File: src/rtl/alu_sched_pkg.sv
// Shared types and constants for the round-robin ALU scheduler:
// FSM encoding, ALU opcode values and ALU flag bit positions.
package alu_sched_pkg;

  typedef enum logic [1:0] {
    S_IDLE = 2'd0,
    S_EXEC = 2'd1,
    S_CAPT = 2'd2,
    S_RESP = 2'd3
  } state_t;

  localparam logic [1:0] OP_SUB   = 2'b00;
  localparam logic [1:0] OP_NAND  = 2'b01;
  localparam logic [1:0] OP_SONES = 2'b10;
  localparam logic [1:0] OP_DEC   = 2'b11;

  localparam int FLG_ERR = 0;
  localparam int FLG_NEG = 1;
  localparam int FLG_POS = 2;
  localparam int FLG_OVF = 3;

  localparam logic [7:0] ERR_CNT_MAX = 8'hFF;

endpackage

File: src/rtl/rr_arbiter.sv
// Combinational round-robin arbiter: the search starts one past the last
// granted requester and wraps, so the first valid requester found wins.
module rr_arbiter #(
  parameter int N_REQ = 3,
  parameter int ID_W  = 2
) (
  input  logic [N_REQ-1:0] req,
  input  logic [ID_W-1:0]  last,
  output logic [N_REQ-1:0] grant,
  output logic [ID_W-1:0]  idx,
  output logic             any_valid
);

  int cand;

  always_comb begin
    grant     = '0;
    idx       = '0;
    any_valid = 1'b0;
    cand      = 0;
    for (int i = 1; i <= N_REQ; i++) begin
      cand = (int'(last) + i) % N_REQ;
      if (!any_valid && req[cand]) begin
        grant[cand] = 1'b1;
        idx         = ID_W'(cand);
        any_valid   = 1'b1;
      end
    end
  end

endmodule

File: src/rtl/alu_rr_scheduler.sv
// Shares one registered ALU among N_REQ requesters: round-robin accept,
// issue, capture after the ALU's one-cycle latency, then hold a response.
module alu_rr_scheduler
  import alu_sched_pkg::*;
#(
  parameter int WIDTH = 4,
  parameter int N_REQ = 3,
  parameter int ID_W  = 2
) (
  input  logic                   i_clk,
  input  logic                   i_rstn,
  input  logic [N_REQ-1:0]       i_req_valid,
  output logic [N_REQ-1:0]       o_req_ready,
  input  logic [2*N_REQ-1:0]     i_req_oper,
  input  logic [WIDTH*N_REQ-1:0] i_req_arg0,
  input  logic [WIDTH*N_REQ-1:0] i_req_arg1,
  output logic [WIDTH-1:0]       o_alu_arg0,
  output logic [WIDTH-1:0]       o_alu_arg1,
  output logic [1:0]             o_alu_oper,
  input  logic [WIDTH-1:0]       i_alu_result,
  input  logic [3:0]             i_alu_flag,
  output logic                   o_rsp_valid,
  input  logic                   i_rsp_ready,
  output logic [ID_W-1:0]        o_rsp_id,
  output logic [WIDTH-1:0]       o_rsp_result,
  output logic [3:0]             o_rsp_flag,
  output logic                   o_busy,
  output logic [7:0]             o_err_cnt,
  output logic [1:0]             o_dbg_state
);

  // Handshakes: a request transfers on a cycle where valid and ready are both
  // high; ready is only ever raised in IDLE and only for the granted requester.
  // A response transfers on a cycle where o_rsp_valid and i_rsp_ready are high.

  state_t state_q, state_d;

  logic [N_REQ-1:0] grant;
  logic [ID_W-1:0]  g_idx;
  logic             any_valid;
  logic             accept;

  logic [1:0]       issue_oper_q;
  logic [WIDTH-1:0] issue_arg0_q;
  logic [WIDTH-1:0] issue_arg1_q;
  logic [ID_W-1:0]  id_q;
  logic [ID_W-1:0]  last_q;
  logic [WIDTH-1:0] rsp_result_q;
  logic [3:0]       rsp_flag_q;
  logic [7:0]       err_cnt_q;

  rr_arbiter #(
    .N_REQ(N_REQ),
    .ID_W (ID_W)
  ) u_arb (
    .req      (i_req_valid),
    .last     (last_q),
    .grant    (grant),
    .idx      (g_idx),
    .any_valid(any_valid)
  );

  // Gated by reset so no requester sees ready while the block is held in reset.
  assign accept      = (state_q == S_IDLE) && any_valid && i_rstn;
  assign o_req_ready = accept ? grant : '0;

  always_comb begin
    state_d = state_q;
    case (state_q)
      S_IDLE:  if (accept) state_d = S_EXEC;
      S_EXEC:  state_d = S_CAPT;
      S_CAPT:  state_d = S_RESP;
      S_RESP:  if (i_rsp_ready) state_d = S_IDLE;
      default: state_d = S_IDLE;
    endcase
  end

  always_ff @(posedge i_clk or negedge i_rstn) begin
    if (!i_rstn) begin
      state_q      <= S_IDLE;
      issue_oper_q <= '0;
      issue_arg0_q <= '0;
      issue_arg1_q <= '0;
      id_q         <= '0;
      last_q       <= ID_W'(N_REQ - 1);
      rsp_result_q <= '0;
      rsp_flag_q   <= '0;
      err_cnt_q    <= '0;
    end else begin
      state_q <= state_d;
      if (accept) begin
        issue_oper_q <= i_req_oper[int'(g_idx)*2 +: 2];
        issue_arg0_q <= i_req_arg0[int'(g_idx)*WIDTH +: WIDTH];
        issue_arg1_q <= i_req_arg1[int'(g_idx)*WIDTH +: WIDTH];
        id_q         <= g_idx;
        last_q       <= g_idx;
      end
      if (state_q == S_CAPT) begin
        rsp_result_q <= i_alu_result;
        rsp_flag_q   <= i_alu_flag;
        if (i_alu_flag[FLG_ERR] && (err_cnt_q != ERR_CNT_MAX))
          err_cnt_q <= err_cnt_q + 8'd1;
      end
    end
  end

  assign o_alu_oper   = issue_oper_q;
  assign o_alu_arg0   = issue_arg0_q;
  assign o_alu_arg1   = issue_arg1_q;
  assign o_rsp_valid  = (state_q == S_RESP);
  assign o_rsp_id     = id_q;
  assign o_rsp_result = rsp_result_q;
  assign o_rsp_flag   = rsp_flag_q;
  assign o_busy       = (state_q != S_IDLE);
  assign o_err_cnt    = err_cnt_q;
  assign o_dbg_state  = state_q;

endmodule

File: config.mk
export PLATFORM = ihp-sg13g2
export DESIGN_NAME = alu_rr_scheduler
export DESIGN_NICKNAME = d
export VERILOG_FILES = /design/src/rtl/alu_sched_pkg.sv /design/src/rtl/rr_arbiter.sv /design/src/rtl/alu_rr_scheduler.sv
export SDC_FILE = /design/constraint.sdc
export NUM_CORES = 1
export LEC_CHECK = 0
export BUFFER_PORTS_ARGS = -buffer_cell sg13g2_buf_2
export CAP_MARGIN = 20
export CORE_UTILIZATION = 45
export DETAILED_ROUTE_END_ITERATION = 12
export PLACE_DENSITY_LB_ADDON = 0.25
export SYNTH_ARGS = -nofsm -noshare
export SYNTH_HDL_FRONTEND = slang
export SYNTH_HIERARCHICAL = 1
export SYNTH_SLANG_ARGS = --single-unit
File: constraint.sdc
create_clock -name i_clk -period 1.94 [get_ports i_clk]
set_input_delay 0.194 -clock i_clk [delete_from_list [all_inputs] [get_ports i_clk]]
set_output_delay 0.194 -clock i_clk [all_outputs]
set_load 0.005 [all_outputs]
# Word level (Yosys, flattened, before mapping)

Index checks and enable logic that the tools add are counted.
W data, S select, Z words.

Shifts and indexed selects: 3
$add $sub $neg: 4
Muxes and demuxes: 28
Reduce and logical (&&, ||, !) cells: 14
Divide/modulo/power cells: 3
Eq/ne operators: 6
Magnitude comparators: 6
Bitwise logic cells: 2

Operators with widths:

| cell                    | count |
|---|---|
| $ge A32 B1 Y1 const B   | 3 |
| $lt A32 B4 Y1 const B   | 3 |
| $mod A32 B3 Y32 const B | 3 |
| $shiftx A12 B5 Y4       | 2 |
| $mux W1                 | 12 |
| $mux W3                 | 4 |
| $mux W2                 | 5 |
| $add A8 B1 Y8 const B   | 1 |
| $logic_and A1 B1 Y1     | 8 |
| $ne A8 B8 Y1 const B    | 1 |
| $pmux W2 S4             | 1 |
| $add A2 B2 Y3 const B   | 2 |
| $bmux W1 S2             | 3 |
| $demux W1 S2            | 3 |
| $or A3 B3 Y3            | 2 |
| $shiftx A6 B4 Y2        | 1 |
| $eq A2 B2 Y1 const B    | 2 |
| $reduce_and A2 Y1       | 2 |
| $add A2 B1 Y3 const B   | 1 |
| $eq A2 B1 Y1 const B    | 1 |
| $logic_not A1 Y1        | 2 |
| $logic_not A2 Y1        | 1 |
| $ne A2 B1 Y1 const B    | 1 |
| $ne A2 B2 Y1 const B    | 1 |
| $reduce_bool A2 Y1      | 1 |

Logic and storage cells: 75
Output and inout port bits: 35
Register bits: 32

# Depth between registers and ports, before layout

Gate-level depths: netlist of run 1.

Depth after elaboration: 16
Depth in mapped cells: 8
Gate-level depth less buffers: 7

# Modules after synthesis

Netlist of run 1, hierarchy kept.

Modules (own cells, without submodules):

| module           | cells an instance | instances | area an instance (um^2) | sequential area each (um^2) |
|---|---|---|---|---|
| alu_rr_scheduler | 140               | 1         | 2686.7                  | 1518.7 |
| rr_arbiter       | 16                | 1         | 137.9                   | 0.0 |

# Least setup slack after synthesis of run 1

No wires, ideal clock.

Kind: register to register
Start: reg o_rsp_id[0] (netlist name)
End: reg issue_arg0_q[0] (netlist: o_alu_arg0[0])
Setup slack: 0.785 ns
Data arrival time: 1.031 ns
Clock period less this slack: 1.155 ns
Setup time: 0.123 ns
Cell stages (with the launch flop): 8
Data required time: 1.817 ns
Cell sequence: dfrbpq_1 nor2b_2 a221oi_1 buf_1 buf_2 mux2_1 a22oi_1 o21ai_1

RTL lines:

| what                 | RTL line               | source |
|---|---|---|
| end signal, assigned | alu_rr_scheduler.sv:93 | `issue_arg0_q <= i_req_arg0[int'(g_idx)*WIDTH +: WIDTH];` |
| end, declared        | alu_rr_scheduler.sv:44 | `logic [WIDTH-1:0] issue_arg0_q;` |

==> results of run 1 <==
[path summary, 6_finish.rpt]
path | to | cells past startpoint
setup / recovery | o_req_ready[1] | 5
hold / removal | o_rsp_result[0] | 2
setup reg to reg | o_alu_arg0[3] | 6
hold reg to reg | o_alu_arg1[0] | 2
max in group asynchronous | o_alu_arg0[1] | 3
min in group asynchronous | o_err_cnt[5] | 1
[flip-flops by register name, indices dropped and copies added (netlist names)]
signal        cells
o_alu_arg1        4
o_rsp_flag        4
o_dbg_state       2
o_alu_oper        2
o_rsp_result      4
o_rsp_id          2
last_q            1
o_alu_arg0        4
o_err_cnt         8
[synth_stat cells]
master and number:
and3_1 1, nor2b_2 1, inv_1 10, a21o_1 1
nor3_2 1, o21ai_1 17, dfrbpq_1 31, nor2b_1 3
or2_2 2, mux2_1 22, nor2_1 5, nand2_1 18
nand2b_1 3, nand3b_1 1, buf_1 6, a22oi_1 10
nor2_2 1, and2_1 6, a21oi_1 7, nor3_1 1
a221oi_1 1, nand3_1 3, mux2_2 1, buf_2 3
or2_1 1
[metal layers]
layer	global-route usage, %	routed length [microns]	vias to the layer above
Metal5	0	0	-
Metal1	-	-	742
Metal4	0	23	0
Metal2	14.4	2810	542
Metal3	11.8	2860	6
[logic make-up (layout without fill, tap and decap cells)]
logic type	count (synthesis)	in the layout	synth area share, %
buffers and inverters	19	109	4.43
AOI/OAI and AO/OA	36	36	12.5
and+or+nand+nor	47	47	14.5
muxes	23	23	14.8
DFF	31	31	53.8
[stage by stage]
step	util (%)	hold WS, ns	setup WS [ns]
final	61.8	0.167	0.430
after global routing	61.8	0.148	0.281
after CTS	61.8	0.155	0.397
after detailed placement	59.5	0.280	0.445
after global placement	59.5	0.273	0.466
after floorplan	-	0.270	0.785
[cell usage in the layout, fill, tap and decap left out, types with 3 or more instances in the layout]
master / netlist / routed
buf_4: 0 / 9
o21ai_1: 17 / 17
a21oi_1: 7 / 7
and2_1: 6 / 6
a22oi_1: 10 / 10
inv_1: 10 / 11
nor2b_1: 3 / 3
nor2_1: 5 / 5
buf_2: 3 / 79
nand2_1: 18 / 18
buf_1: 6 / 10
dfrbpq_1: 31 / 31
nand2b_1: 3 / 3
mux2_1: 22 / 22
nand3_1: 3 / 3
[report_power, final]
part	switching, W	internal (W)	total, W
Combinational	0.000295	0.000408	0.000704
Sequential	0.000121	0.00124	0.00136
Clock	0.000134	0.000170	0.000305
Total	0.000550	0.00182	0.00237
[final cells by class]
| type | instances | area [sq um] |
|---|---|---|
| clock buffers | 9 | 131 |
| multi-input cells | 106 | 1180 |
| repair buffers | 89 | 789 |
| inverters | 10 | 54.4 |
| fillers | 326 | 2270 |
| clock inverters | 1 | 5.44 |
| flip-flops and latches | 31 | 1520 |
==> results by group, run 1 <==
Critical path
  • WP data arrival: 1.32 ns
  • CP startpoint kind: flop
  • Worst reg2reg setup slack: 0.49 ns
  • CP startpoint: o_rsp_id[0]
  • Worst-path fanout max: 7
  • Crit-path cells: nor2b_2, a221oi_1, buf_1, and2_1, buf_2
  • FF-to-FF Start: o_rsp_id[0]
  • Critical-path top delay cell: a221oi_1
  • Crit end category: output pin
  • Delay of the slowest cell on the worst path: 0.43 ns
  • CP delay by family, top: compound AO/OA/AOI/OAI gates
  • Worst EP required: 1.75 ns
  • Worst path bufs/invs: 2
  • WS Path Type: flop to output pin

CTS
  • Post-CTS setup buffers: 0
  • CTS resizes: 0
  • Clock transition at the registers of the reported paths: 0.04 ns
  • Root buffer cell: buf_4
  • Post-CTS Hold Fix Bufs: 0
  • Clock Path Buffers: 2
  • CTS Buf Count: 9
  • Htree depth: 3
  • CTS tree: done
  • Worst-Skew Late Latency: 0.21 ns
  • CTS sink cnt: 31

Floorplan
  • FP Rows: 20
  • Core ar.: 0.00595 sq mm
  • I/O Pins: 79
  • Die Width: 114 microns
  • Die height: 114 microns
  • Die ar.: 0.0130 sq mm
  • Tap cells: 0
  • Starting Density: 47.5%

Synth
  • Sequential area share after synthesis: 53.8%
  • Largest area contributor in the netlist: dfrbpq_1
  • Syn Inst Count: 156
  • Synth top area cells: dfrbpq_1 (54%), mux2_1 (14%), o21ai_1 (5.5%)
  • Flops & latches, synth: 31
  • Yosys top cell area share: 53.8%
  • Synth warnings: 4
  • Syn Nets: 200
  • Unique masters post-synth: 25
  • Average cell area after synthesis: 18.1 sq um
  • Synthesized area: 0.00283 sq mm

Final layout
  • Nets: 291
  • Synthesis-to-finish area growth: 30.3%
  • Post-route design area: 0.00368 sq mm
  • Fraction of layout cells with a size suffix above 1: 38.2%
  • N_diodes: 0
  • Non-Filler Instances: 246

Timing
  • Worst slew pin tran: 0.492 ns
  • Unrepaired setup endpoints after global routing: false
  • Final setup vio count: 0
  • Final hold viol count: 0
  • Fmax: 662 MHz
  • Final Max Tran Viols: 0
  • Worst slew margin: 80.4%
  • Setup TNS: 0 ns
  • Worst Clk Skew: 0.00185 ns
  • Max-fanout violation count: 0
  • Tmin final: 1.51 ns
  • Crit share post-route: 77.8%

GRT
  • First-pass GRT wire length: 9010 microns
  • Gr usage total: 6.47%
  • Pin count of the biggest net entering global routing: 9
  • Initial antenna violation count: 0
  • Vias in the first global route: 1475
  • Total grt overflow: 0

Outcome
  • Status: finished clean

Power and ir drop
  • P_leak: 163 nW
  • Power Total: 0.00237 W
  • Highest ir drop seen on vdd: 2.38 mV
  • PD cells: 645 mW/mm^2

Routing
  • DRT iter0 DRCs: 26
  • Routed WL: 5690 microns
  • Drt via density: 5.24
  • Number of remaining DRC errors: 0
  • Total vias in the final route: 1290
  • Routed length per instance: 23.1 microns
  • Routed Antenna Nets: 0
  • Drt pass-1 iters: 4

Hold path
  • Worst Hold Launch: i_alu_result[0]
  • Worst hold path type: input pin to flop

Place
  • I/O Buffers: 78
  • DP HPWL: 4720 microns
  • Cells after DPL: 236
  • Placed cell areas: 0.00354 sq mm
  • Gpl congestion: 0.580

Run
  • Max-cap viol count: 0
Note: power is estimated with default switching activity, not from simulation.
==> inputs of run 2 (changes only) <==
==> constraint.sdc (replaced) <==
create_clock -name i_clk -period 1.4 [get_ports i_clk]
set_input_delay 0.14 -clock i_clk [delete_from_list [all_inputs] [get_ports i_clk]]
set_output_delay 0.14 -clock i_clk [all_outputs]
set_load 0.005 [all_outputs]
==> run 2 against run 1 <==
Against the previous run: final cell count rose by 1.6%; die area unchanged; via count increased by 5.0%; global-route usage is 0.14 points lower; sequential share of layout area is 0.50 points lower; routed wire length is 5.0% higher; worst hold slack got worse by 0.046 ns; combinational power rose by 45%; non-clock buffer count increased by 4; total power increased by 40%; critical path type is now flop to flop; critical endpoint is now o_alu_arg0[2].
==> results by group, run 2 (synthesis results as in run 1) <==
Timing
  • Setup TNS: 0 ns
  • Unrepaired setup endpoints after global routing: false
  • Worst Clk Skew: 0.00297 ns
  • Final Max Tran Viols: 0
  • Final setup vio count: 0
  • Crit share post-route: 90.6%
  • Worst slew pin tran: 0.245 ns
  • Tmin final: 1.27 ns
  • Post-route setup slack: 0.131 ns
  • Fmax: 788 MHz
  • Worst slew margin: 90.2%
  • Final hold viol count: 0
  • Max-fanout violation count: 0
  • Hold Slack: 0.121 ns

CTS
  • Worst-Skew Late Latency: 0.21 ns
  • Clock transition at the registers of the reported paths: 0.03 ns
  • Post-CTS setup buffers: 0
  • Post-CTS Hold Fix Bufs: 0
  • CTS tree: done
  • CTS resizes: 0
  • Root buffer cell: buf_4
  • Htree depth: 3
  • CTS sink cnt: 31
  • Clock Path Buffers: 2
  • CTS Buf Count: 9

Floorplan
  • Die ar.: 0.0130 sq mm
  • Tap cells: 0
  • Core ar.: 0.00595 sq mm
  • Die height: 114 microns
  • Die Width: 114 microns
  • Starting Density: 47.5%
  • FP Rows: 20
  • I/O Pins: 79

Critical path
  • Worst reg2reg setup slack: 0.13 ns
  • Worst r2r path cells: 8
  • Worst reg2reg endpoint: o_alu_arg0[2]
  • WS Path Type: flop to flop
  • Worst-path fanout max: 7
  • CP startpoint kind: flop
  • FF-to-FF Start: o_rsp_id[0]
  • Worst EP required: 1.47 ns
  • WP data arrival: 1.34 ns
  • Crit end category: flop

Final layout
  • Fillcell total: 316
  • Final core occ: 62.6%
  • Fraction of layout cells with a size suffix above 1: 38.0%
  • Nets: 295
  • Most frequent cells in the layout: buf_2 (79), dfrbpq_1 (31), mux2_1 (22)
  • Commonest non-fill, non-tap cell in the layout: buf_2
  • N_diodes: 0
  • Max reg flops: 8
  • Synthesis-to-finish area growth: 31.9%
  • Non-Filler Instances: 250

Hold path
  • Worst hold path type: input pin to flop
  • Worst Hold Launch: i_alu_flag[3]
  • Hold path depth: 2
  • Endpoint, Worst Hold: o_rsp_flag[3]

Routing
  • Routed WL: 5980 microns
  • Number of remaining DRC errors: 0
  • Drt via density: 5.42
  • DRT iter0 DRCs: 25
  • Total vias in the final route: 1355
  • Metal3 Routed Length: 2900 microns
  • Routed wl Metal4: 2 microns
  • Routed length per instance: 23.9 microns
  • Metal2 wire length: 3070 microns
  • Routed Antenna Nets: 0
  • Drt pass-1 iters: 5

Place
  • I/O Buffers: 78
  • Gpl congestion: 0.573
  • Cells after DPL: 237
  • Pre-CTS setup slack: 0.0775 ns
  • DP HPWL: 4920 microns

Power and ir drop
  • PD cells: 894 mW/mm^2
  • P_leak: 163 nW
  • Highest ir drop seen on vdd: 10.9 mV

GRT
  • Initial antenna violation count: 0
  • Gr usage total: 6.33%
  • Total grt overflow: 0
  • Vias in the first global route: 1417
  • Pin count of the biggest net entering global routing: 9
  • First-pass GRT wire length: 8930 microns

Outcome
  • Status: finished clean

Run
  • Max-cap viol count: 0
run 2: cell count changes in the layout (fill, tap and decap cells not counted), sizes merged:
cell	delta
buf	+4
run 2: where the power goes:
group | switching, W | total [W] | internal, W
registers | 0.000167 | 0.00189 | 0.00172
logic | 0.000428 | 0.00102 | 0.000588
clock network | 0.000188 | 0.000425 | 0.000236
total | 0.000783 | 0.00333 | 0.00255
run 2: worst max-delay path by stage:
stage                     start             end
floorplan           o_rsp_id[0]   o_alu_arg0[0]
global placement    o_rsp_id[0]   o_alu_arg0[2]
detailed placement  o_rsp_id[0]   o_alu_arg0[2]
CTS                 o_rsp_id[0]  o_req_ready[1]
global route        o_rsp_id[0]   o_alu_arg0[2]
finish              o_rsp_id[0]   o_alu_arg0[2]
run 2: layer usage:
metal / share of wire (%) / track usage [%]
Metal3: 49 / 10.7
Metal5: 0 / 0
Metal4: 0.033 / 0
Metal2: 51 / 15.1
run 2: area by class of cell:
type / instances / area, sq um / area share, %
sequential: 31 / 1520 / 40.8
multi-input combinational: 106 / 1180 / 31.7
timing repair buffer: 93 / 835 / 22.4
clock buffer: 9 / 131 / 3.51
inverter: 10 / 54.4 / 1.46
clock inverter: 1 / 5.44 / 0.146
run 2: stage by stage:
step	instance area [sq um]	total power (W)
2_1_floorplan	2830	0.00244
3_3_place_gp	3570	0.00290
3_5_place_dp	3570	0.00293
4_1_cts	3700	0.00336
5_1_grt	3720	0.00353
6_report	3720	0.00333
run 2: worst max-delay path, stage by stage, from the launching register on:
cell and delay (ns):
dfrbpq_1 0.24, nor2b_2 0.14, a221oi_1 0.09, buf_2 0.12
buf_1 0.08, nor2_2 0.08, buf_1 0.16, a22oi_1 0.11
o21ai_1 0.11
